==> src/rtl/mult_div_pkg.sv <==
// mult_div_pkg: shared width, iteration count, FSM encoding and magnitude helper for mult_div.
package mult_div_pkg;
  localparam int WIDTH = 32;
  localparam int ITERATIONS = 32;
  localparam logic [1:0] IDLE = 2'd0;
  localparam logic [1:0] MULT = 2'd1;
  localparam logic [1:0] DIV = 2'd2;
  localparam logic [1:0] DONE = 2'd3;
  function automatic logic [31:0] mag(input logic [31:0] x);
    return x[31] ? -x : x;
  endfunction
endpackage

==> src/rtl/mult_div_addsub33.sv <==
// addsub33: 33-bit combinational adder/subtractor shared by multiply-add and divide trial-subtract.
module addsub33 (
  input  logic [32:0] i_a,
  input  logic [32:0] i_b,
  input  logic        i_sub,
  output logic [32:0] o_sum
);
  assign o_sum = i_sub ? i_a - i_b : i_a + i_b;
endmodule

==> src/rtl/mult_div.sv <==
// mult_div: iterative signed 32-bit multiply (low word) and divide (quotient), 33-cycle latency.
module mult_div import mult_div_pkg::*; #(
  parameter int WIDTH = 32
) (
  input  logic             clk,
  input  logic             clr_n,
  input  logic             ctrl_mult,
  input  logic             ctrl_div,
  input  logic [WIDTH-1:0] operand_a,
  input  logic [WIDTH-1:0] operand_b,
  output logic [WIDTH-1:0] result,
  output logic             exception,
  output logic             result_rdy,
  output logic             busy
);
  logic [1:0]  r_state;
  logic [5:0]  r_cnt;
  logic [63:0] r_acc;
  logic [31:0] r_m;
  logic        r_neg;
  logic        w_mul, w_start, w_ge, w_dz, w_exc;
  logic [32:0] w_a, w_sum, w_t;
  logic [63:0] w_next, w_prod;
  logic [31:0] w_quo, w_res;

  assign busy = r_state == MULT || r_state == DIV;
  assign result_rdy = r_state == DONE;
  assign w_mul = r_state == MULT;
  assign w_start = (ctrl_mult || ctrl_div) && !busy;
  // multiply: r_acc = {partial sum, multiplier}; divide: r_acc = {remainder, dividend -> quotient}
  assign w_a = w_mul ? {1'b0, r_acc[63:32]} : r_acc[63:31];
  addsub33 u_addsub (
    .i_a  (w_a),
    .i_b  ({1'b0, r_m}),
    .i_sub(!w_mul),
    .o_sum(w_sum)
  );
  assign w_ge = !w_sum[32];
  assign w_t = r_acc[0] ? w_sum : {1'b0, r_acc[63:32]};
  assign w_next = w_mul ? {w_t, r_acc[31:1]} : {w_ge ? w_sum[31:0] : w_a[31:0], r_acc[30:0], w_ge};
  assign w_prod = r_neg ? -r_acc : r_acc;
  assign w_quo = r_neg ? -r_acc[31:0] : r_acc[31:0];
  assign w_dz = r_m == '0;
  assign w_res = w_mul ? w_prod[31:0] : (w_dz ? '0 : w_quo);
  assign w_exc = w_mul ? r_acc > (r_neg ? 64'h8000_0000 : 64'h7fff_ffff) : w_dz || (!r_neg && r_acc[31]);

  always_ff @(posedge clk or negedge clr_n) begin
    if (!clr_n) begin
      r_state <= IDLE;
      r_cnt <= '0;
      r_acc <= '0;
      r_m <= '0;
      r_neg <= 1'b0;
      result <= '0;
      exception <= 1'b0;
    end else if (w_start) begin
      r_state <= ctrl_mult ? MULT : DIV;
      r_cnt <= '0;
      r_acc <= {32'd0, mag(ctrl_mult ? operand_b : operand_a)};
      r_m <= mag(ctrl_mult ? operand_a : operand_b);
      r_neg <= operand_a[31] ^ operand_b[31];
    end else if (busy) begin
      if (r_cnt != 6'(ITERATIONS)) begin
        r_cnt <= r_cnt + 6'd1;
        r_acc <= w_next;
      end else begin
        r_state <= DONE;
        result <= w_res;
        exception <= w_exc;
      end
    end else begin
      r_state <= IDLE;
    end
  end
endmodule
==> config.mk <==
export PLATFORM = asap7
export DESIGN_NAME = mult_div
export DESIGN_NICKNAME = d
export VERILOG_FILES = /design/src/rtl/mult_div_pkg.sv /design/src/rtl/mult_div_addsub33.sv /design/src/rtl/mult_div.sv
export SDC_FILE = /design/constraint.sdc
export NUM_CORES = 1
export LEC_CHECK = 0
export BUFFER_PORTS_ARGS = -buffer_cell BUFx2_ASAP7_75t_R
export CAP_MARGIN = 20
export CORE_MARGIN = 1.5
export CORE_UTILIZATION = 57
export CORNER = BC
export DETAILED_ROUTE_END_ITERATION = 8
export PLACE_DENSITY = 0.85
export SLEW_MARGIN = 0
export SYNTH_ARGS = -nofsm -noshare
export SYNTH_HDL_FRONTEND = slang
export SYNTH_HIERARCHICAL = 1
export SYNTH_MINIMUM_KEEP_SIZE = 0
export SYNTH_SLANG_ARGS = --single-unit
==> constraint.sdc <==
# times in ps, capacitances in fF
create_clock -name clk -period 650 [get_ports clk]
set_input_delay 130 -clock clk [delete_from_list [all_inputs] [get_ports clk]]
set_output_delay 130 -clock clk [all_outputs]
set_load 3 [all_outputs]
[Word level (Yosys, flattened, before mapping)]
Index checks and enable logic that the tools add are counted.
Storage, ports and cells
  flip-flop bits (word level): 138
  logic and storage cells: 61
  bits of input ports: 68
  output and inout bits: 35
Operators by class
  equal/unequal tests: 5
  bitwise operators: 3
  $add $sub $neg: 7
  muxes and demuxes: 25
  order comparisons: 1
  reductions and logical operators: 13
Operator list (count)
  32-bit 2-to-1 mux: 10
  64-bit 2-to-1 mux: 4
  32-bit negator: 4
  33-bit 2-to-1 mux: 3
  64-bit by 32-bit > comparator with 1-bit output: 1
  33-bit by 32-bit adder with 33-bit output: 1
  33-bit by 32-bit subtractor with 33-bit output: 1
  32-bit logical NOT: 1
  6-bit 2-to-1 mux: 3
  2-bit 2-to-1 mux: 4
  6-bit by 1-bit adder with 6-bit output (second input constant): 1
  6-bit != test (second input constant): 1
  2-bit == test (second input constant): 2
  2-bit nonzero test: 2
  1-bit logical NOT: 3
  1-bit logical OR: 3
  3-bit != test (second input constant): 1
  3-bit AND reduction: 1
  2-bit by 1-bit == test with 1-bit output (second input constant): 1
  1-bit logical AND: 2
  1-bit inverter: 2
  2-bit AND reduction: 1
  1-bit 2-to-1 mux: 1
  1-bit XOR: 1

[Longest topological paths before layout]
Gate-level depths: netlist of the first run.
  depth in word-level cells: 9
  gate-level depth with buffers: 28
  gate-level depth less buffers: 22

[Hierarchy]
The synthesis of the first run kept the hierarchy.
By module, submodules not included
  mult_div: cells each 1434, times used 1, area each 176.156 um^2, seq. area each 52.313 um^2
  addsub33: cells each 469, times used 1, area each 53.246 um^2, seq. area each 0.000 um^2

[Worst setup path before layout of the first run]
No wires, ideal clock.
  kind: flip-flop to flip-flop
  start: register r_state[0]
  end: register r_acc[35]
  arrival time: 645.7 ps
  required time: 635.1 ps
  period minus slack after synthesis: 660.6 ps
  slack: -10.6 ps
  cell stages (with the launch flop): 29
  setup time: 14.9 ps
  path buffers: 6
  cell sequence: DFFASRHQNx1 > INVx1 > AND2x2 > INVx1 > BUFx2 > BUFx2 > BUFx2 > INVx1 > BUFx2 > BUFx6f > AND2x2 > XNOR2x2 > FAx1 > AND2x2 > AO31x2 > OA21x2 > OA21x2 > AND4x1 > OA211x2 > AO211x2 > AO221x1 > AO21x2 > XNOR2x1 > INVx1 > BUFx2 > NAND2x1 > OA211x2 > OR3x1 > NAND2x1
On the way
  longest elaborated chain between the ends: 9
  elaborated cells between the ends (all ways): 18
  classes of those cells: add/sub (2); eq/ne (2); mux (8); reduce/logical (6)
Ends and longest elaborated chain
  start, declared: line mult_div.sv:16  | logic [1:0] r_state;
  start signal, assigned: line mult_div.sv:57  | r_state <= ctrl_mult ? MULT : DIV;
  2-bit by 1-bit == test with 1-bit output (*): line mult_div.sv:28  | assign w_mul = r_state == MULT;
  33-bit 2-to-1 mux: line mult_div.sv:31  | assign w_a = w_mul ? {1'b0, r_acc[63:32]} : r_acc[63:31];
  33-bit by 32-bit subtractor with 33-bit output / 33-bit by 32-bit adder with 33-bit output (equally long branches): line mult_div_addsub33.sv:8  | assign o_sum = i_sub ? i_a - i_b : i_a + i_b;
  33-bit 2-to-1 mux (*): line mult_div_addsub33.sv:8
  net w_sum[32]: line mult_div.sv:22  | logic [32:0] w_a, w_sum, w_t;
  32-bit 2-to-1 mux (*): line mult_div.sv:40  | assign w_next = w_mul ? {w_t, r_acc[31:1]} : {w_ge ? w_sum[31:0] : w_a[31:0], r_acc[30:0], w_ge};
  64-bit 2-to-1 mux (*): line mult_div.sv:40
  64-bit 2-to-1 mux (*): line mult_div.sv:63  | if (r_cnt != 6'(ITERATIONS)) begin
  64-bit 2-to-1 mux (*): line mult_div.sv:62  | end else if (busy) begin
  64-bit 2-to-1 mux (*): line mult_div.sv:56  | end else if (w_start) begin
  end signal, assigned: line mult_div.sv:59  | r_acc <= {32'd0, mag(ctrl_mult ? operand_b : operand_a)};
  end signal, assigned: line mult_div.sv:65  | r_acc <= w_next;
  end, declared: line mult_div.sv:18  | logic [63:0] r_acc;
The timed path passes the listed nets; every way through them passes the cells marked *. The select of a mux whose other input is x is not followed.
A chain may end at the register's enable or synchronous reset.

[Worst setup path after layout of the first run]
  start: register r_state[1]
  end: register r_acc[32]
On the way
  longest elaborated chain between the ends: 9
  elaborated cells between the ends (all ways): 18
  classes of those cells: add/sub (2); eq/ne (2); mux (8); reduce/logical (6)
Ends and longest elaborated chain (line)
  2-bit by 1-bit == test with 1-bit output (*): mult_div.sv:28
  33-bit 2-to-1 mux (*): mult_div.sv:31
  net w_a[17]: mult_div.sv:22
  33-bit by 32-bit subtractor with 33-bit output / 33-bit by 32-bit adder with 33-bit output (equally long branches): mult_div_addsub33.sv:8
  33-bit 2-to-1 mux (*): mult_div_addsub33.sv:8
  net w_sum[32]: mult_div.sv:22
  32-bit 2-to-1 mux (*): mult_div.sv:40
  64-bit 2-to-1 mux (*): mult_div.sv:40
  64-bit 2-to-1 mux (*): mult_div.sv:63
  64-bit 2-to-1 mux (*): mult_div.sv:62
  64-bit 2-to-1 mux (*): mult_div.sv:56
Marked as above.

==> reports/metrics.csv, run 1 <==
metric,value,unit
timing.rr.start,r_state[1],
cts_tree,done,
yosys-top-cells-area,"DFFASRHQNx1, AO21x1, NAND2x1",
grt_overflow,0,
synth_area,229.4,um^2
drtAntennaViolNets,0,
status,finished clean,
r2r_end,r_acc[32],
grt_pass1_wl,8185,um
cts_hold_buf,0,
finalCritPeriodShare,87.98,%
synth_warnings,33,
port_buffers,102,
finClkSkew,5.654,ps
ys_seq_area_share,22.80,%
setup_tns,0,ps
yosysMostFrequentCell,AO21x1,
wl_per_cell,2.408,um
initial_core_util,58.10,%
nets,2100,
rsz0062_at_grt,no,
drc,0,
drv_cap,0,
grt_use_m3,22.09,%
diodes,0,
cts.sinks,138,
grt_util_m4,3.997,%
synth.distinct_cells,49,
wl_m4,860,um
hold_violations,0,
arrival,622,ps
dieArea,531.8,um^2
numCtsBuffers,17,
synth-seq-cells,138,
crit_fanout,63,
setup_viol,0,
rows,73,
stdcell_count,2190,
synth.avg_cell_area,0.1205,um^2
cts_max_level,4,
grt_pass1_vias,15840,
route.m3.wl,2515,um
wirelength,5273,um
ctsResizeCount,0,
synth_top_area_share,22.80,%
drv_slew,0,
drive_gt1_share,35.13,%
synth_common_cells,"AO21x1, NAND2x1, AND2x2, DFFASRHQNx1, OR3x1",
ys.flop_type,DFFASRHQNx1,
tightest_slew,232.3,ps
crit_required,700,ps
hold_ws,39.78,ps
dpl.hpwl,4017,um
syn2layout_area_growth,6.756,%
slew_headroom,27.39,%
timing.fmax,1.749,GHz
clkTransAtPathRegs,15,ps
wl_m2,1830,um
track_usage,11.54,%
die_x,23.06,um
viasPerCell,8.461,
place_inst,2157,
syn_inst,1903,
whs_path_depth,1,
r2r_slack,78,ps
worstSetupPathType,reg2reg,
drt_iter0_drc,616,
reg2reg_depth,21,
root_buffer,BUFx4,
cp-end-kind,register,
m2_usage,28.65,%
clk_latency,66,ps
holdCritStartpoint,exception,
start_kind,register,
num_vias,18530,
async_flop_share,100.0,%
min_to,exception,
grt.busiest_layer,M2,
finalCriticalPeriod,571.9,ps
yosys.area.top_type,DFFASRHQNx1,
hold_class,reg2reg,
gp_congestion,0.6025,
startpoint,r_state[1],
grt_max_degree,134,
cts_setup_buffers,0,
cts_max_path_buffers,2,
boundaryPins,103,
firstDrtPassIters,4,
fp.dieH,23.06,um
core-area,394.9,um^2
==> final cells by class <==
type / count / area (um^2)
inverters: 126 / 5.584
tie cells: 139 / 6.080
multi-input cells: 1491 / 160.0
flip-flops and latches: 138 / 52.31
clock buffers: 17 / 3.368
clock inverters: 15 / 3.835
well taps: 146 / 4.257
repair buffers: 118 / 9.492
fillers: 2022 / 150.0
==> critical path, stage by stage, from the launching register on <==
cell	delay [ps]
DFFASRHQNx1	73
AND2x2	24
INVx2	10
BUFx6f	23
AOI21x1	34
INVx1	20
AND3x1	19
OA21x2	17
OR5x1	39
AND3x1	21
AND3x1	17
AND2x2	17
AO211x2	18
AO221x1	26
AO21x2	21
XNOR2x1	19
INVx2	8
BUFx6f	31
NAND2x1	9
OA211x2	29
OR3x1	22
NAND2x1	11
==> flip-flops by register name, summed over array words and instances, names as in the netlist <==
register / cells
exception: 1
r_acc: 64
r_cnt: 6
r_m: 32
r_neg: 1
r_state: 2
result: 32
==> stage by stage <==
stage	setup WS, ps	utilization, %	cell area (um^2)
final	78.11	62.02	244.9
after global routing	73.64	62.02	244.9
after detailed placement	101.0	60.12	237.4
after floorplan	1.003	-	235.4
after CTS	94.41	61.94	244.6
after global placement	109.6	60.08	237.2
==> logic make-up (layout without fill, tap and decap cells) <==
logic type / count (synthesis) / in the layout / share of synthesized area (%)
AO/OA/AOI/OAI: 546 / 546 / 26.64
XOR/XNOR: 159 / 159 / 11.21
flip-flops: 138 / 138 / 22.80
other: 2 / 139 / 0.03813
AND/OR/NAND/NOR: 756 / 756 / 30.14
adder cells (fa/ha/maj): 30 / 30 / 1.748
buffers and inverters: 272 / 276 / 7.423
==> routing by layer <==
| metal | part of all wire [%] | up-vias |
|---|---|---|
| M7 | 0 | - |
| M4 | 16 | 70 |
| M1 | - | 6840 |
| M2 | 35 | 9980 |
| M6 | 0 | 2 |
| M3 | 48 | 1635 |
| M5 | 1.3 | 2 |
==> worst max path at each step <==
| stage | endpoint | slack (ps) | cells past startpoint |
|---|---|---|---|
| 3_3_place_gp | r_acc[35] | 110 | 22 |
| 3_5_place_dp | r_acc[35] | 101 | 21 |
| 5_1_grt | r_acc[39] | 74 | 22 |
| 4_1_cts | r_acc[42] | 94 | 22 |
| 6_report | r_acc[32] | 78 | 21 |
| 2_1_floorplan | r_acc[35] | 1 | 28 |
==> cells in the final DEF, fill, tap and decap left out, types with 56 or more instances in the layout <==
cell type    synthesis  routed
OA211x2            101     101
NAND2x1            151     151
BUFx2              125     101
DFFASRHQNx1        138     138
INVx1              125     121
AND2x2             147     147
OR3x1              133     133
OA21x2              56      56
XOR2x2              63      63
TIEHIx1              1     138
AND3x1             107     107
AO21x1             182     182
AOI21x1             69      69
OR2x2               56      56
XNOR2x2             82      82
Power of run 1 is not shown: default switching activity piles up to over one toggle a cycle in this logic, so the estimate is an artifact.
==> inputs of run 2 (changes only) <==
- CORE_ASPECT_RATIO: unset -> 1.5
- SLEW_MARGIN: 0 -> 20
==> reports/metrics.csv, run 2 (same netlist as run 1, synthesis figures left out) <==
metric,value,unit,change
viasPerCell,8.258,,was 8.461
wl_m2,1618,um,was 1830 um
track_usage,11.52,%,was 11.54%
cpPeakStageDelay,52,ps,was 73 ps
layout.cells.most_common,AO21x1,,unchanged
tightest_slew,255.8,ps,was 232.3 ps
finalCriticalPeriod,606.5,ps,was 571.9 ps
hold_violations,0,,unchanged
largest_register_ffs,64,,unchanged
nets,2103,,was 2100
numCtsBuffers,17,,unchanged
wirelength,5302,um,was 5273 um
drv_slew,0,,unchanged
setup_tns,0,ps,unchanged
reg2reg_depth,23,,was 21
cts_max_path_buffers,2,,unchanged
top_register,r_acc,,unchanged
min_to,result[12],,was exception
root_buffer,BUFx8,,was BUFx4
wl_m4,575,um,was 860 um
cp.buffers_inverters,5,,unchanged
ctsResizeCount,0,,unchanged
cp-end-kind,register,,unchanged
timing.rr.start,r_state[0],,was r_state[1]
holdCritStartpoint,result[12],,was exception
cts_hold_buf,0,,unchanged
cts_tree,done,,unchanged
grt_max_degree,105,,was 134
diodes,0,,unchanged
r2r_end,r_acc[32],,unchanged
grt_pass1_wl,8250,um,was 8185 um
setup_viol,0,,unchanged
wl_per_cell,2.381,um,was 2.408 um
core-area,397.6,um^2,was 394.9 um^2
dpl.hpwl,4100,um,was 4017 um
rows,90,,was 73
start_kind,register,,unchanged
placed_cell_area,238.4,um^2,was 237.4 um^2
port_buffers,102,,unchanged
fin_area,247.7,um^2,was 244.9 um^2
finalWorstSetupSlack,43.50,ps,was 78.11 ps
crit_chain,"INVx1, BUFx3, AND3x1, AOI21x1, INVx1, AND2x2, FAx1, AND2x2, AO31x2, OA21x2, OA21x2, AND4x1, OA211x2, AO211x2, AO221x1, AO21x2, XNOR2x1, INVx2, BUFx3, NAND2x1, OA211x2, OR3x1, NAND2x1",,"was AND2x2, INVx2, BUFx6f, AOI21x1, INVx1, AND3x1, OA21x2, OR5x1, AND3x1, AND3x1, AND2x2, AO211x2, AO221x1, AO21x2, XNOR2x1, INVx2, BUFx6f, NAND2x1, OA211x2, OR3x1, NAND2x1"
finClkSkew,8.513,ps,was 5.654 ps
hold_class,reg2reg,,unchanged
arrival,650,ps,was 622 ps
fp.dieH,27.57,um,was 23.06 um
status,finished clean,,unchanged
num_vias,18390,,was 18530
cts.sinks,138,,unchanged
drc,0,,unchanged
finalCritPeriodShare,93.31,%,was 87.98%
rsz0062_at_grt,no,,unchanged
worstSetupPathType,reg2reg,,unchanged
syn2layout_area_growth,7.982,%,was 6.756%
r2r_slack,44,ps,was 78 ps
crit_fanout,62,,was 63
timing.fmax,1.649,GHz,was 1.749 GHz
drive_gt1_share,35.22,%,was 35.13%
boundaryPins,103,,unchanged
grt_pass1_vias,16350,,was 15840
top_regs,"r_acc x64, r_m x32, result x32",,unchanged
crit_required,693,ps,was 700 ps
drv_cap,0,,unchanged
clk_latency,64,ps,was 66 ps
die_x,19.38,um,was 23.06 um
cts_setup_buffers,0,,unchanged
grt_overflow,0,,unchanged
clkTransAtPathRegs,10,ps,was 15 ps
initial_core_util,57.70,%,was 58.10%
drt_iter0_drc,625,,was 616
critical-path-top-delay-family,compound AO/OA/AOI/OAI gates,,was simple AND/OR/NAND/NOR gates
topRoutingLayerUsed,M5,,
gp_congestion,0.6285,,was 0.6025
whs_path_depth,1,,unchanged
mostFrequentLayoutCells,"AO21x1, NAND2x1, AND2x2, DFFASRHQNx1, TIEHIx1",,unchanged
drtAntennaViolNets,0,,unchanged
startpoint,r_state[0],,was r_state[1]
fillCellCount,2093,,was 2022
cp_slowest_cell,DFFASRHQNx1,,unchanged
dieArea,534.3,um^2,was 531.8 um^2
fin_util,62.30,%,was 62.02%
slew_headroom,20.05,%,was 27.39%
firstDrtPassIters,4,,unchanged
route.m3.wl,2871,um,was 2515 um
pre_cts_ws,75.99,ps,was 101.0 ps
cts_max_level,4,,unchanged
## run 2: per-layer routing
layer	GRT usage (%)	up-vias
M1	-	6851
M2	23.35	10080
M5	3.881	0
M6	0	0
M7	0	-
M4	2.586	132
M3	25.83	1328
## run 2: layout make-up
cell class,instances,area [um^2],share of cell area (%)
inverters,126,5.584,2.254
clock buffers,17,5.307,2.142
clock inverters,15,3.601,1.454
tie cells,139,6.080,2.454
repair buffers,121,9.608,3.879
flip-flops and latches,138,52.31,21.12
multi-input cells,1491,160.0,64.58
well taps,180,5.249,2.119
## run 2: how the worst max path moves through the flow
stage           endpoint  slack, ps  cells past startpoint
5_1_grt        r_acc[33]         47                     24
3_3_place_gp   r_acc[33]         86                     23
2_1_floorplan  r_acc[35]          1                     28
6_report       r_acc[32]         44                     23
3_5_place_dp   r_acc[32]         76                     23
4_1_cts        r_acc[32]         69                     23
## run 2: through the flow
step / instances / hold WS [ps]
after floorplan: 2040 / 37.19
after global placement: 2192 / 38.50
after detailed placement: 2193 / 38.87
after CTS: 2225 / 39.45
after global routing: 2227 / 41.18
final: 2227 / 39.97
Power of run 2 is left out for the same reason.
==> inputs of run 3 (changes only) <==
- CTS_BUF_LIST: unset -> BUFx16f_ASAP7_75t_R
==> reports/metrics.csv, run 3 (same netlist as run 1, synthesis figures left out) <==
metric,value,unit,change
rows,90,,unchanged
cp.buffers_inverters,5,,unchanged
gp_congestion,0.6285,,unchanged
dpl.hpwl,4100,um,unchanged
crit_required,681,ps,was 693 ps
layout.cells.most_common,AO21x1,,unchanged
cp-end-kind,register,,unchanged
core-area,397.6,um^2,unchanged
worstSetupPathType,reg2reg,,unchanged
finClkSkew,9.424,ps,was 8.513 ps
tightest_slew,253.4,ps,was 255.8 ps
r2r_end,r_acc[32],,unchanged
r2r_slack,41,ps,was 44 ps
cp_slowest_cell,DFFASRHQNx1,,unchanged
cts_tree,done,,unchanged
status,finished clean,,unchanged
rsz0062_at_grt,no,,unchanged
critical-path-top-delay-family,compound AO/OA/AOI/OAI gates,,unchanged
crit_chain,"INVx1, BUFx3, AND3x1, AOI21x1, INVx1, AND2x2, FAx1, AND2x2, AO31x2, OA21x2, OA21x2, AND4x1, OA211x2, AO211x2, AO221x1, AO21x2, XNOR2x1, INVx2, BUFx3, NAND2x1, OA211x2, OR3x1, NAND2x1",,unchanged
cts_max_path_buffers,2,,unchanged
timing.fmax,1.642,GHz,was 1.649 GHz
drv_slew,0,,unchanged
hold_class,reg2reg,,unchanged
setup_viol,0,,unchanged
initial_core_util,57.70,%,unchanged
grt_max_degree,105,,unchanged
top_regs,"r_acc x64, r_m x32, result x32",,unchanged
start_kind,register,,unchanged
wirelength,5305,um,was 5302 um
nets,2103,,unchanged
viasPerCell,8.256,,was 8.258
drv_cap,0,,unchanged
die_x,19.38,um,unchanged
cts_max_level,4,,unchanged
fp.dieH,27.57,um,unchanged
ctsResizeCount,0,,unchanged
min_to,result[12],,unchanged
finalCriticalPeriod,609.0,ps,was 606.5 ps
crit_fanout,62,,unchanged
cp.depth,23,,unchanged
finalCritPeriodShare,93.69,%,was 93.31%
drt_iter0_drc,593,,was 625
drtAntennaViolNets,0,,unchanged
drc,0,,unchanged
slew_headroom,20.81,%,was 20.05%
wl_per_cell,2.382,um,was 2.381 um
mostFrequentLayoutCells,"AO21x1, NAND2x1, AND2x2, DFFASRHQNx1, TIEHIx1",,unchanged
drive_gt1_share,35.22,%,unchanged
clkTransAtPathRegs,10,ps,about the same
boundaryPins,103,,unchanged
clk_latency,53,ps,was 64 ps
numCtsBuffers,17,,unchanged
dieArea,534.3,um^2,unchanged
num_vias,18390,,about the same
root_buffer,BUFx16f,,was BUFx8
cts_hold_buf,0,,unchanged
reg2reg_depth,23,,unchanged
setup_tns,0,ps,unchanged
grt_pass1_vias,16330,,was 16350
hold_violations,0,,unchanged
top_register,r_acc,,unchanged
port_buffers,102,,unchanged
cts.sinks,138,,unchanged
largest_register_ffs,64,,unchanged
cts_setup_buffers,0,,unchanged
timing.rr.start,r_state[0],,unchanged
arrival,640,ps,was 650 ps
grt_overflow,0,,unchanged
diodes,0,,unchanged
firstDrtPassIters,4,,unchanged
grt_pass1_wl,8249,um,was 8250 um
whs_path_depth,1,,unchanged
holdCritStartpoint,result[12],,unchanged
track_usage,11.52,%,about the same
cpPeakStageDelay,52,ps,about the same
syn2layout_area_growth,8.046,%,was 7.982%
run 3: worst max-delay path by stage:
stage	from	endpoint	slack (ps)
floorplan	r_state[0]	r_acc[35]	1
global placement	r_state[0]	r_acc[33]	86
detailed placement	r_state[0]	r_acc[32]	76
CTS	r_state[0]	r_acc[32]	69
global route	r_state[0]	r_acc[33]	46
finish	r_state[0]	r_acc[32]	41
run 3: area by class of cell:
type | instances | area (um^2)
tap | 180 | 5.249
clock buffer | 17 | 5.453
timing repair buffer | 121 | 9.608
fill | 2092 | 149.7
tie | 139 | 6.080
clock inverter | 15 | 3.601
sequential | 138 | 52.31
multi-input combinational | 1491 | 160.0
inverter | 126 | 5.584
run 3: stage by stage:
step	cell area (um^2)	hold WS [ps]	setup WS, ps	std cells	utilization, %
global route	247.9	41.16	45.77	2227	62.34
global placement	238.2	38.50	86.07	2192	59.92
finish	247.9	40.02	41.04	2227	62.34
CTS	247.4	39.43	69.07	2225	62.23
detailed placement	238.4	38.87	75.99	2193	59.95
floorplan	235.4	37.19	1.003	2040	-
run 3: per-layer routing:
layer	vias up	wire, um	track usage, %
M4	133	575	2.407
M5	0	237	3.991
M3	1365	2867	25.85
M1	6852	-	-
M7	-	0	0
M2	10040	1625	23.38
M6	0	0	0
run 3: worst reg2reg max path, stage delays in order (launching register included):
cell	delay [ps]
DFFASRHQNx1	52
INVx1	13
BUFx3	34
AND3x1	68
AOI21x1	13
INVx1	14
AND2x2	19
FAx1	24
AND2x2	22
AO31x2	19
OA21x2	17
OA21x2	17
AND4x1	29
OA211x2	26
AO211x2	23
AO221x1	24
AO21x2	22
XNOR2x1	13
INVx2	32
BUFx3	38
NAND2x1	12
OA211x2	28
OR3x1	23
NAND2x1	11
Power of run 3 is left out for the same reason.
